File: src/rtl/serial_pkg.sv
// Shared types and constants for the serial transmitter.
// The PARITY state exists only when SERIAL_TX_PARITY_EN is defined.
package serial_pkg;

  localparam int DEF_DATA_W       = 8;
  localparam int DEF_CLKS_PER_BIT = 4;

  localparam logic LINE_IDLE  = 1'b1;
  localparam logic LINE_START = 1'b0;
  localparam logic LINE_STOP  = 1'b1;

  typedef enum logic [2:0] {
    IDLE   = 3'd0,
    START  = 3'd1,
    DATA   = 3'd2,
`ifdef SERIAL_TX_PARITY_EN
    PARITY = 3'd3,
`endif
    STOP   = 3'd4
  } state_e;

  // Counter width that also works for a terminal value of 0 (value 1).
  function automatic int clog2_min1(input int value);
    return (value <= 1) ? 1 : $clog2(value);
  endfunction

endpackage

File: src/rtl/serial_tx_bit_timer.sv
// Bit-time counter: bit_done pulses on the last cycle of every CLKS_PER_BIT-cycle bit.
// Held at zero while clear is high, so each frame starts on a fresh bit boundary.
module bit_timer
  import serial_pkg::*;
#(
  parameter int CLKS_PER_BIT = DEF_CLKS_PER_BIT
) (
  input  logic clk,
  input  logic rst_n,
  input  logic clear,
  output logic bit_done
);

  localparam int            CW   = clog2_min1(CLKS_PER_BIT);
  localparam logic [CW-1:0] LAST = CW'(CLKS_PER_BIT - 1);

  logic [CW-1:0] cnt_q, cnt_d;

  always_comb begin
    bit_done = 1'b0;
    cnt_d    = cnt_q;
    if (clear) begin
      cnt_d = '0;
    end else if (cnt_q == LAST) begin
      bit_done = 1'b1;
      cnt_d    = '0;
    end else begin
      cnt_d = cnt_q + CW'(1);
    end
  end

  always_ff @(posedge clk or negedge rst_n) begin
    if (!rst_n) begin
      cnt_q <= '0;
    end else begin
      cnt_q <= cnt_d;
    end
  end

endmodule

File: src/rtl/serial_tx.sv
// Serial transmitter: start, DATA_W bits LSB first, optional even parity (SERIAL_TX_PARITY_EN), stop.
// tx drops on the acceptance edge; tx_ready is low for the whole frame, so new words wait.
module serial_tx
  import serial_pkg::*;
#(
  parameter int DATA_W       = DEF_DATA_W,
  parameter int CLKS_PER_BIT = DEF_CLKS_PER_BIT
) (
  input  logic              clk,
  input  logic              rst_n,
  input  logic [DATA_W-1:0] tx_data,
  input  logic              tx_valid,
  output logic              tx_ready,
  output logic              tx,
  output logic              busy
);

  localparam int            BW       = clog2_min1(DATA_W);
  localparam logic [BW-1:0] LAST_BIT = BW'(DATA_W - 1);

  state_e            state_q, state_d;
  logic [DATA_W-1:0] shift_q, shift_d;
  logic [BW-1:0]     bit_idx_q, bit_idx_d;
  logic              init_q, init_d;
  logic              bit_done;
  logic              accept;
`ifdef SERIAL_TX_PARITY_EN
  logic              parity_q, parity_d;
`endif

  bit_timer #(
    .CLKS_PER_BIT(CLKS_PER_BIT)
  ) u_bit_timer (
    .clk     (clk),
    .rst_n   (rst_n),
    .clear   (state_q == IDLE),
    .bit_done(bit_done)
  );

  // tx_ready stays low during reset and rises one edge after release.
  assign tx_ready = (state_q == IDLE) && init_q;
  assign busy     = (state_q != IDLE);
  assign accept   = tx_valid && tx_ready;

  always_comb begin
    state_d   = state_q;
    shift_d   = shift_q;
    bit_idx_d = bit_idx_q;
    init_d    = 1'b1;
    tx        = LINE_IDLE;
`ifdef SERIAL_TX_PARITY_EN
    parity_d  = parity_q;
`endif
    unique case (state_q)
      IDLE: begin
        if (accept) begin
          state_d   = START;
          shift_d   = tx_data;
          bit_idx_d = '0;
`ifdef SERIAL_TX_PARITY_EN
          parity_d  = ^tx_data;
`endif
        end
      end
      START: begin
        tx = LINE_START;
        if (bit_done) state_d = DATA;
      end
      DATA: begin
        tx = shift_q[0];
        if (bit_done) begin
          shift_d   = shift_q >> 1;
          bit_idx_d = bit_idx_q + BW'(1);
          if (bit_idx_q == LAST_BIT) begin
`ifdef SERIAL_TX_PARITY_EN
            state_d = PARITY;
`else
            state_d = STOP;
`endif
          end
        end
      end
`ifdef SERIAL_TX_PARITY_EN
      PARITY: begin
        tx = parity_q;
        if (bit_done) state_d = STOP;
      end
`endif
      STOP: begin
        tx = LINE_STOP;
        if (bit_done) state_d = IDLE;
      end
      default: state_d = IDLE;
    endcase
  end

  always_ff @(posedge clk or negedge rst_n) begin
    if (!rst_n) begin
      state_q   <= IDLE;
      shift_q   <= '0;
      bit_idx_q <= '0;
      init_q    <= 1'b0;
`ifdef SERIAL_TX_PARITY_EN
      parity_q  <= 1'b0;
`endif
    end else begin
      state_q   <= state_d;
      shift_q   <= shift_d;
      bit_idx_q <= bit_idx_d;
      init_q    <= init_d;
`ifdef SERIAL_TX_PARITY_EN
      parity_q  <= parity_d;
`endif
    end
  end

endmodule
File: config.mk
export PLATFORM = asap7
export DESIGN_NAME = serial_tx
export DESIGN_NICKNAME = d
export VERILOG_FILES = /design/src/rtl/serial_pkg.sv /design/src/rtl/serial_tx_bit_timer.sv /design/src/rtl/serial_tx.sv
export SDC_FILE = /design/constraint.sdc
export NUM_CORES = 1
export LEC_CHECK = 0
export BUFFER_PORTS_ARGS = -buffer_cell BUFx2_ASAP7_75t_R
export CORE_UTILIZATION = 56
export CORNER = WC
export DETAILED_ROUTE_END_ITERATION = 16
export HOLD_SLACK_MARGIN = 6.0
export PLACE_DENSITY = 0.78
export SLEW_MARGIN = 20
export SYNTH_ARGS = -nofsm -noshare
export SYNTH_HDL_FRONTEND = slang
export SYNTH_HIERARCHICAL = 1
export SYNTH_MINIMUM_KEEP_SIZE = 0
export SYNTH_SLANG_ARGS = --single-unit
File: constraint.sdc
# times in ps, capacitances in fF
create_clock -name clk -period 500 [get_ports clk]
set_input_delay 50 -clock clk [delete_from_list [all_inputs] [get_ports clk]]
set_output_delay 50 -clock clk [all_outputs]
set_load 3 [all_outputs]
# Word level (Yosys, flattened, before mapping)
# Index checks and enable logic that the tools add are counted.
[word_totals]
ff_bits = 17
inputBits = 11
out_inout_bits = 3
word_cells = 41
[classes]
add_sub_neg = 2
n_eq_ne = 10
muxes = 17
n_reduce_logical = 7
[op_table]
columns = ["op", "count"]
rows = [
  ["$mux W3", 7],
  ["$mux W8", 2],
  ["$pmux W8 S2", 1],
  ["$pmux W3 S4", 1],
  ["$ne A2 B2 Y1 const B", 5],
  ["$eq A3 B3 Y1 const B", 2],
  ["$pmux W3 S2", 1],
  ["$reduce_and A5 Y1", 1],
  ["$mux W2", 2],
  ["$add A3 B1 Y3 const B", 1],
  ["$eq A3 B1 Y1 const B", 1],
  ["$eq A3 B2 Y1 const B", 1],
  ["$logic_not A3 Y1", 1],
  ["$reduce_and A3 Y1", 1],
  ["$reduce_bool A3 Y1", 1],
  ["$add A2 B1 Y2 const B", 1],
  ["$eq A2 B2 Y1 const B", 1],
  ["$logic_and A1 B1 Y1", 2],
  ["$mux W1", 2],
  ["$pmux W1 S2", 1],
  ["$reduce_bool A2 Y1", 1],
]

# Longest topological paths before layout
# Gate-level depths: netlist of the first run.
[logic_depth]
ltp_word = 5
ltp_mapped = 9
depth_no_buf = 9

# Modules after synthesis
# Netlist of the first run, hierarchy kept.
[by_module_without_submodules]
columns = ["module", "instances", "cells_each", "area_per_inst_um2", "seq_area_each_um2"]
rows = [
  ["serial_tx", 1, 98, 12.743, 5.686],
  ["bit_timer", 1, 9, 1.400, 0.758],
]

# Worst setup path before layout of the first run
# Ideal clock, no wire load.
[synth_timing]
kind = "register -> register"
from = "register state_q[0]"
to = "register bit_idx_q[2]"
setup_time_ps = 35.8
arrival_time_ps = 445.0
required_ps = 464.2
path_slack_ps = 19.2
stages_incl_launch_ff = 10
n_path_buf = 1
synth_period_minus_slack_ps = 480.8
cell_sequence = "DFFASRHQNx1 > AND2x4 > NAND2x2 > INVx4 > OR3x1 > INVx2 > AND3x1 > BUFx2 > AND3x1 > AO221x1"
[synth_between]
word_cells_on_any_way = 10
cone_classes = "3 x eq/ne; 2 x mux; 5 x reduce/logical"
[synth_lines]
columns = ["item", "line_no", "text"]
rows = [
  ["start, declared", "serial_tx.sv:21", "state_e state_q, state_d;"],
  ["start signal, assigned", "serial_tx.sv:107", "state_q <= state_d;"],
  ["$logic_not A3 Y1", "serial_tx.sv:36", ".clear (state_q == IDLE),"],
  ["$mux W1", "serial_tx_bit_timer.sv:22", "if (clear) begin"],
  ["named net bit_done", "serial_tx.sv:25", "logic bit_done;"],
  ["$ne A2 B2 Y1 (no line)", "--", ""],
  ["$reduce_and A3 Y1 (no line)", "--", ""],
  ["end signal, assigned", "serial_tx.sv:109", "bit_idx_q <= bit_idx_d;"],
  ["end, declared", "serial_tx.sv:23", "logic [BW-1:0] bit_idx_q, bit_idx_d;"],
]
# The timed path passes the listed nets, and every way through them passes these cells.
# A chain may end at the register's enable or synchronous reset.

# Final worst setup path of the first run
[layout_timing]
from = "register state_q[0]"
to = "register shift_q[7]"
[layout_between]
word_cells_on_any_way = 10
cone_classes = "3 x eq/ne; 2 x mux; 5 x reduce/logical"
[layout_lines]
columns = ["item", "line_no", "text"]
rows = [
  ["$logic_not A3 Y1", "serial_tx.sv:36", ""],
  ["$mux W1", "serial_tx_bit_timer.sv:22", ""],
  ["named net bit_done", "serial_tx.sv:25", ""],
  ["$ne A2 B2 Y1 (no line)", "--", ""],
  ["$reduce_and A3 Y1 (no line)", "--", ""],
  ["end signal, assigned", "serial_tx.sv:108", "shift_q <= shift_d;"],
  ["end, declared", "serial_tx.sv:22", "logic [DATA_W-1:0] shift_q, shift_d;"],
]
# The timed path passes the listed nets, and every way through them passes these cells.

==> summary.txt, run 1 <==
status -> finished, final reports clean
post-CTS setup repair buffer count -> 0
via count of the first global-routing pass -> 961
number of CTS-inserted buffers -> 3
Fillers -> 145
final slew viol count -> 0
later-pin clock latency in the skew report -> 65 ps
Total Die Area -> 49.4 µm²
# rows -> 18
syn avg cell area -> 0.132 µm²
Synth cell types -> 26
total negative slack -> 0 ps
vias per inst -> 5.65
Final min period -> 458 ps
clock share of power -> 0.153
share of post-route cells with drive strength above 1 -> 0.312
GRT Util Overall -> 0.0592
Crit. End Element -> register
largest family of logic cells by synthesized area -> simple AND/OR/NAND/NOR gates
Setup Skew -> 5.52 ps
RSZ-0062 raised after global routing -> false
arrival time at the worst endpoint -> 525 ps
post-synthesis compound-gate area fraction -> 0.165
Sw Share -> 0.357
Inserted Diodes -> 0
Worst R2R Path Depth -> 8
Sw Pwr -> 49.7 µW
worst-margin pin slew -> 129 ps
Layout Nets -> 153
share of the synthesized area in the top cell type -> 0.456
clk root buf -> BUFx2
synthesized flop and latch total -> 17
final period utilization -> 0.916
list of most frequent post-synthesis cells -> DFFASRHQNx1 (17), INVx1 (17), AND3x1 (13)
wire per inst -> 1.31 µm
CP Class -> register to register
# H-tree levels -> 1
Post-Syn Instances -> 107
Worst-path clk slew -> 46 ps
Worst slew margin -> 0.595
static leakage -> 160 nW
GRT Residual Overflow -> 0
post-DP HPWL -> 176 µm
YS warnings -> 33
clk buf depth -> 2
1st-iter DRT viols -> 41
Adder-Cell Fraction of Synth Area -> 0
largest net degree at the start of global routing -> 18
Simple-Gate Fraction of Synth Area -> 0.261
ys async rst share -> 1.00
Area Growth Syn to Fin -> 22.1%
Clock Sinks -> 17
drt first pass iters -> 2
gpl congestion -> 0.503
post-synth top area cell -> DFFASRHQNx1
Via Count -> 1,000
first-pass GRT wire length -> 384 µm
core area -> 24.1 µm²
starting density of the core -> 0.586
Max Fclk -> 2180 MHz
Residual DRC -> 0
MaxCap Viol Count -> 0
Fin. Hold Viols -> 0
Power Total -> 139 µW
Port Buffer Count -> 13
peak supply drop -> 3430 µV
Netlist Area Pre-Place -> 14.1 µm²
P_int -> 89.3 µW
Pwr per Cell Area -> 8060 mW/mm²
setup violators final -> 0
CP Data Required Time -> 566 ps
CTS tree -> done
Logic pwr share -> 0.493
overall die height -> 7.03 µm
num ports -> 14
Main synth FF type -> DFFASRHQNx1
Seq/Total Area, Yosys -> 0.456
critical path startpoint category -> register
ranking of synthesized cells by area -> DFFASRHQNx1 (46%), AND3x1 (8.0%), OR3x1 (6.8%)
Hold Path Class -> input pin to async pin
Routed Antenna Nets -> 0
DRT Wirelength -> 232 µm
setup slack, reg-to-reg -> 42 ps
CP Max Fanout -> 12
Reg power frac -> 0.355
XOR/XNOR Fraction of Synth Area -> 0.0124
die width -> 7.03 µm
-- worst max-delay path, cell delays in order (launching register included) --
cell and delay (ps):
DFFASRHQNx1 107, AND2x4 52, NAND2x2 27, INVx4 16
OR3x1 48, INVx2 25, AND3x2 74, NOR2x2 47
AO32x1 58
-- layout make-up --
type | instances | area [µm²] | share of cell area
Tap cell | 36 | 1.05 | 0.0608
Tie cell | 18 | 0.787 | 0.0456
Clock buffer | 4 | 0.423 | 0.0245
Timing Repair Buffer | 20 | 1.46 | 0.0845
Inverter | 19 | 0.889 | 0.0515
Multi-Input combinational cell | 63 | 6.21 | 0.360
Sequential cell | 17 | 6.44 | 0.373
-- cells in the final DEF, fill, tap and decap left out, drive strengths merged --
cell type,synthesis,routed
AND2,6,6
AND3,13,13
AND5,1,1
AO21,10,10
AO221,1,1
AO32,1,1
AOI21,1,1
BUF,6,24
DFFASRHQN,17,17
INV,19,19
NAND2,3,3
NOR2,4,4
OA21,8,8
OA211,1,1
OAI22,1,1
OR3,11,11
OR4,1,1
TIEHI,2,18
XOR2,1,1
-- final timing paths --
kind,startpoint,endpoint
min in group clk,tx_data[7],shift_q[7]
hold reg to reg,shift_q[7],shift_q[7]
setup reg to reg,state_q[0],shift_q[7]
hold / removal,rst_n,init_q
setup / recovery,state_q[0],shift_q[7]
max in group asynchronous,rst_n,bit_idx_q[2]
-- stage by stage --
step                      utilization  hold WS (ps)  area, µm²  setup slack [ps]  instances
after floorplan                     -          21.8       14.8              19.2        123
after global placement          0.688          71.6       16.6              20.6        170
after detailed placement        0.688          72.1       16.6              11.5        170
after CTS                       0.708          9.19       17.1              9.91        175
after global routing            0.715          29.2       17.3              28.7        177
final                           0.715          32.8       17.3              41.8        177
-- cells by family after synthesis --
logic type      count (synthesis)
simple gates                   39
compound gates                 23
other cells                     2
buf+inv                        25
flops                          17
xor+xnor                        1
-- power groups by stage --
| stage | clock [mW] | combinational, mW | sequential, mW |
|---|---|---|---|
| CTS | 0.0216 | 0.0684 | 0.0495 |
| detailed placement | 0 | 0.0679 | 0.0505 |
| finish | 0.0213 | 0.0685 | 0.0493 |
| floorplan | 0 | 0.0601 | 0.0510 |
| global route | 0.0231 | 0.0713 | 0.0500 |
| global placement | 0 | 0.0677 | 0.0500 |
-- sequential cells by signal (all words and copies together) (netlist names) --
name / count
u_bit_timer/cnt_q: 2
init_q: 1
bit_idx_q: 3
state_q: 3
shift_q: 8
-- per-layer routing --
layer  part of all wire  wire, µm  vias up  track usage
M7                    0         0        -            0
M6                    0         0        0            0
M5                0.039         9        0       0.0258
M4                0.086        20       12       0.0194
M3                 0.50       117       60        0.124
M2                 0.36        84      529        0.121
M1                    -         -      399            -
-- repair_timing --
action / CTS / global route
gates resized for setup: 0 / 1
setup endpoints to repair: 0 / 3
hold buffers: 1 / 2
endpoints found under the hold margin: 17 / 3
No activity file was read; power rests on OpenSTA's default activity.
==> run 2: changes to the inputs <==
BUFFER_PORTS_ARGS = -buffer_cell BUFx4_ASAP7_75t_R   (was -buffer_cell BUFx2_ASAP7_75t_R)
==> run 2 against run 1 <==
Against the previous run:
- setup slack got worse by 5.0 ps
- clock power fell by 27%
- sequential share of layout area fell by 0.37 points
- non-clock buffer count shrank 1
- count of clock-buffer cells in the layout is the same
- register-to-register slack got worse by 5 ps
- flip-flop and latch count is the same
- final area increased by 1.0%
- critical path type unchanged
- critical endpoint unchanged
- highest routed layer unchanged
==> summary.txt, run 2 (synthesis gave the netlist of run 1 again) <==
status -> finished, final reports clean
GRT Residual Overflow -> 0
final core area utilization -> 0.722
number of flip-flops in the largest register -> 8
# H-tree levels -> 1
post-CTS setup repair buffer count -> 0
Port Buffer Count -> 13
Routed Antenna Nets -> 0
1st-iter DRT viols -> 50
clk root buf -> BUFx2
Max Fclk -> 2160 MHz
MaxCap Viol Count -> 0
Residual DRC -> 0
Fillers -> 129
Worst-path clk slew -> 44 ps
starting density of the core -> 0.586
die width -> 7.03 µm
drt first pass iters -> 3
RSZ-0062 raised after global routing -> false
wire per inst -> 1.30 µm
Via Count -> 995
Pwr per Cell Area -> 7790 mW/mm²
Worst slew margin -> 0.585
Setup Skew -> 4.91 ps
via count of the first global-routing pass -> 931
Clock Sinks -> 17
largest registers -> shift_q x8, bit_idx_q x3, state_q x3
number of CTS-inserted buffers -> 3
core area -> 24.1 µm²
DRT Wirelength -> 228 µm
static leakage -> 166 nW
Crit. End Element -> register
Area Growth Syn to Fin -> 23.3%
Inserted Diodes -> 0
CP Class -> register to register
# rows -> 18
critical path startpoint category -> register
largest net degree at the start of global routing -> 18
CP Max Fanout -> 12
setup violators final -> 0
commonest non-fill, non-tap cells in the layout -> TIEHIx1 (18), INVx1 (17), DFFASRHQNx1 (17)
Layout Nets -> 152
later-pin clock latency in the skew report -> 64 ps
gpl congestion -> 0.509
share of post-route cells with drive strength above 1 -> 0.307
vias per inst -> 5.65
Hold Path Class -> input pin to register
arrival time at the worst endpoint -> 523 ps
Final min period -> 463 ps
GRT Util Overall -> 0.0617
overall die height -> 7.03 µm
final slew viol count -> 0
total negative slack -> 0 ps
CP Data Required Time -> 560 ps
Total Die Area -> 49.4 µm²
clk buf depth -> 2
final period utilization -> 0.927
CTS tree -> done
Fin. Hold Viols -> 0
num ports -> 14
first-pass GRT wire length -> 396 µm
post-DP HPWL -> 173 µm
commonest non-fill, non-tap cell in the layout -> TIEHIx1
Biggest register -> shift_q
peak supply drop -> 3600 µV
worst-margin pin slew -> 133 ps
## run 2: path summary, 6_finish.rpt
kind,start,endpoint,slack [ps],depth (start not counted)
setup / recovery,state_q[0],shift_q[7],37,8
hold / removal,tx_data[7],shift_q[7],25,2
setup reg to reg,state_q[0],shift_q[7],37,8
hold reg to reg,shift_q[7],shift_q[7],101,2
max in group asynchronous,rst_n,shift_q[3],442,3
min in group asynchronous,rst_n,shift_q[6],32,3
## run 2: where the power goes
part | internal, mW | leakage, nW | switching, mW
combinational | 0.0364 | 123 | 0.0346
clock | 0.00633 | 3.77 | 0.00917
sequential | 0.0440 | 39.4 | 0.00528
## run 2: what timing repair did
| item | CTS | global route |
|---|---|---|
| resized for setup | 0 | 1 |
| hold endpoints to repair | 17 | 17 |
| endpoints found under the setup margin | 0 | 10 |
| hold buffers | 1 | 1 |
## run 2: critical path, cell delays in order (launching register included)
cell,delay (ps)
DFFASRHQNx1,105
AND2x4,52
NAND2x2,27
INVx4,17
OR3x1,48
INVx2,25
AND3x2,74
NOR2x2,49
AO32x1,59
## run 2: metrics by stage
stage / setup WS (ps) / instance area, µm² / hold slack (ps) / power, mW / cells
final: 36.7 / 17.4 / 25.4 / 0.136 / 176
after global routing: 19.5 / 17.4 / 19.0 / 0.142 / 176
after CTS: 3.70 / 17.4 / 7.19 / 0.136 / 175
after detailed placement: 9.56 / 17.0 / 64.6 / 0.121 / 170
after global placement: 21.0 / 17.0 / 64.5 / 0.120 / 170
after floorplan: 19.2 / 14.8 / 21.8 / 0.111 / 123
## run 2: layout make-up
class / count / area [µm²] / share of cell area
Tie cell: 18 / 0.787 / 0.0452
Inverter: 19 / 0.889 / 0.0510
Multi-Input combinational cell: 63 / 6.21 / 0.356
Sequential cell: 17 / 6.44 / 0.370
Timing Repair Buffer: 19 / 1.76 / 0.101
Tap cell: 36 / 1.05 / 0.0602
Clock buffer: 4 / 0.292 / 0.0167
## run 2: routing by layer
metal  vias to the layer above  routed length [µm]  GRT usage
M7                           -                   0          0
M6                           0                   0          0
M5                           0                   9     0.0258
M4                          12                  16     0.0202
M3                          54                 112      0.120
M2                         532                  89      0.138
M1                         397                   -          -
==> run 3: changes to the inputs <==
GPL_TIMING_DRIVEN = 0   (was unset)
clock period = 450 ps   (was 500 ps; I/O delays follow)
==> run 3 against run 2 <==
Against the previous run:
- sequential share of layout area down 1.3 points
- first-iteration DRC count is 68% lower
- fmax is 5.9% higher
- global-route usage increased by 0.16 points
- via count up 5.1%
- core utilization rose by 2.6 points
- critical endpoint is now bit_idx_q[2]
- largest cell class unchanged
- highest routed layer unchanged
==> summary.txt, run 3 (synthesis gave the netlist of run 1 again) <==
DRT Wirelength -> 238 µm
Hold Path Class -> input pin to async pin
CP Class -> register to register
Max Fclk -> 2290 MHz
CTS resizes -> 0
number of CTS-inserted buffers -> 3
static leakage -> 183 nW
commonest non-fill, non-tap cell in the layout -> TIEHIx1
num ports -> 14
GRT Residual Overflow -> 0
DP Area -> 17.4 µm²
Clock Sinks -> 17
CTS tree -> done
critical path startpoint category -> register
gpl congestion -> 0.494
1st-iter DRT viols -> 16
CP Max Fanout -> 10
core area -> 24.1 µm²
# rows -> 18
starting density of the core -> 0.586
number of flip-flops in the largest register -> 8
first-pass GRT wire length -> 412 µm
final slew viol count -> 0
Inserted Diodes -> 0
setup violators final -> 0
Crit. End Element -> register
largest net degree at the start of global routing -> 18
Total Die Area -> 49.4 µm²
Worst slew margin -> 0.637
Fillers -> 127
worst hold margin -> 37.6 ps
wire per inst -> 1.31 µm
overall die height -> 7.03 µm
clk root buf -> BUFx2
die width -> 7.03 µm
# H-tree levels -> 1
Setup Skew -> 5.96 ps
Residual DRC -> 0
MaxCap Viol Count -> 0
Port Buffer Count -> 13
RSZ-0062 raised after global routing -> false
later-pin clock latency in the skew report -> 65 ps
via count of the first global-routing pass -> 1,009
peak supply drop -> 4450 µV
CP Data Required Time -> 490 ps
drt first pass iters -> 3
Final min period -> 437 ps
Layout Nets -> 157
status -> finished, final reports clean
clk buf depth -> 2
largest registers -> shift_q x8, bit_idx_q x3, state_q x3
worst-margin pin slew -> 116 ps
Pwr per Cell Area -> 8680 mW/mm²
commonest non-fill, non-tap cells in the layout -> TIEHIx1 (18), INVx1 (17), DFFASRHQNx1 (17)
Worst-path clk slew -> 44 ps
arrival time at the worst endpoint -> 478 ps
GRT Util Overall -> 0.0634
Routed Antenna Nets -> 0
Biggest register -> shift_q
Via Count -> 1,046
post-DP HPWL -> 168 µm
share of post-route cells with drive strength above 1 -> 0.331
final core area utilization -> 0.748
final period utilization -> 0.972
vias per inst -> 5.78
Fin. Hold Viols -> 0
final instance area -> 18.1 µm²
Area Growth Syn to Fin -> 27.7%
## run 3: layer usage
| metal | up-vias | track usage | wire [µm] |
|---|---|---|---|
| M5 | 0 | 0.0241 | 11 |
| M3 | 51 | 0.130 | 120 |
| M6 | 0 | 0 | 0 |
| M7 | - | 0 | 0 |
| M1 | 407 | - | - |
| M2 | 578 | 0.138 | 86 |
| M4 | 10 | 0.0194 | 19 |
## run 3: cell type report
type,count,area [µm²],area share
Tap cell,36,1.05,0.0581
Clock buffer,4,0.292,0.0161
Multi-Input combinational cell,63,6.31,0.349
Inverter,19,0.889,0.0492
Buffer,6,0.598,0.0331
Sequential cell,17,6.44,0.357
Timing Repair Buffer,18,1.69,0.0936
Tie cell,18,0.787,0.0436
## run 3: worst max-delay path, stage by stage, from the launching register on
cell,delay [ps]
DFFASRHQNx1,108
AND2x4,45
NAND2x2,21
INVx4,16
OR3x1,46
INVx2,26
AND3x4,48
BUFx6f,32
AND3x1,37
AO221x1,30
## run 3: report_power, final
part           switching [mW]  total [mW]  internal (mW)
Sequential            0.00581      0.0547         0.0488
Combinational          0.0397      0.0843         0.0444
Clock                  0.0107      0.0178        0.00704
Total                  0.0562       0.157          0.100
## run 3: path summary, 6_finish.rpt
path	start	to	slack (ps)	cells after the start
worst max-delay path	state_q[2]	bit_idx_q[2]	13	9
worst min-delay path	rst_n	state_q[0]	38	3
worst max register to register	state_q[2]	bit_idx_q[2]	13	9
worst min register to register	u_bit_timer/cnt_q[1]	u_bit_timer/cnt_q[1]	114	2
max in group asynchronous	rst_n	bit_idx_q[1]	375	3
min in group clk	tx_data[7]	shift_q[7]	42	3
## run 3: per-stage QoR
stage          power (mW)  setup slack (ps)  instances  setup TNS [ps]
2_1_floorplan       0.124              3.02        123               0
3_3_place_gp        0.137             -4.12        172           -7.99
3_5_place_dp        0.138             -9.33        172           -15.7
4_1_cts             0.157              9.99        181               0
5_1_grt             0.163              1.89        181               0
6_report            0.157              12.6        181               0
## run 3: timing repair
item,CTS,global route
endpoints found under the setup margin,10,0
hold buffers,2,0
setup buffers,3,0
endpoints found under the hold margin,17,0
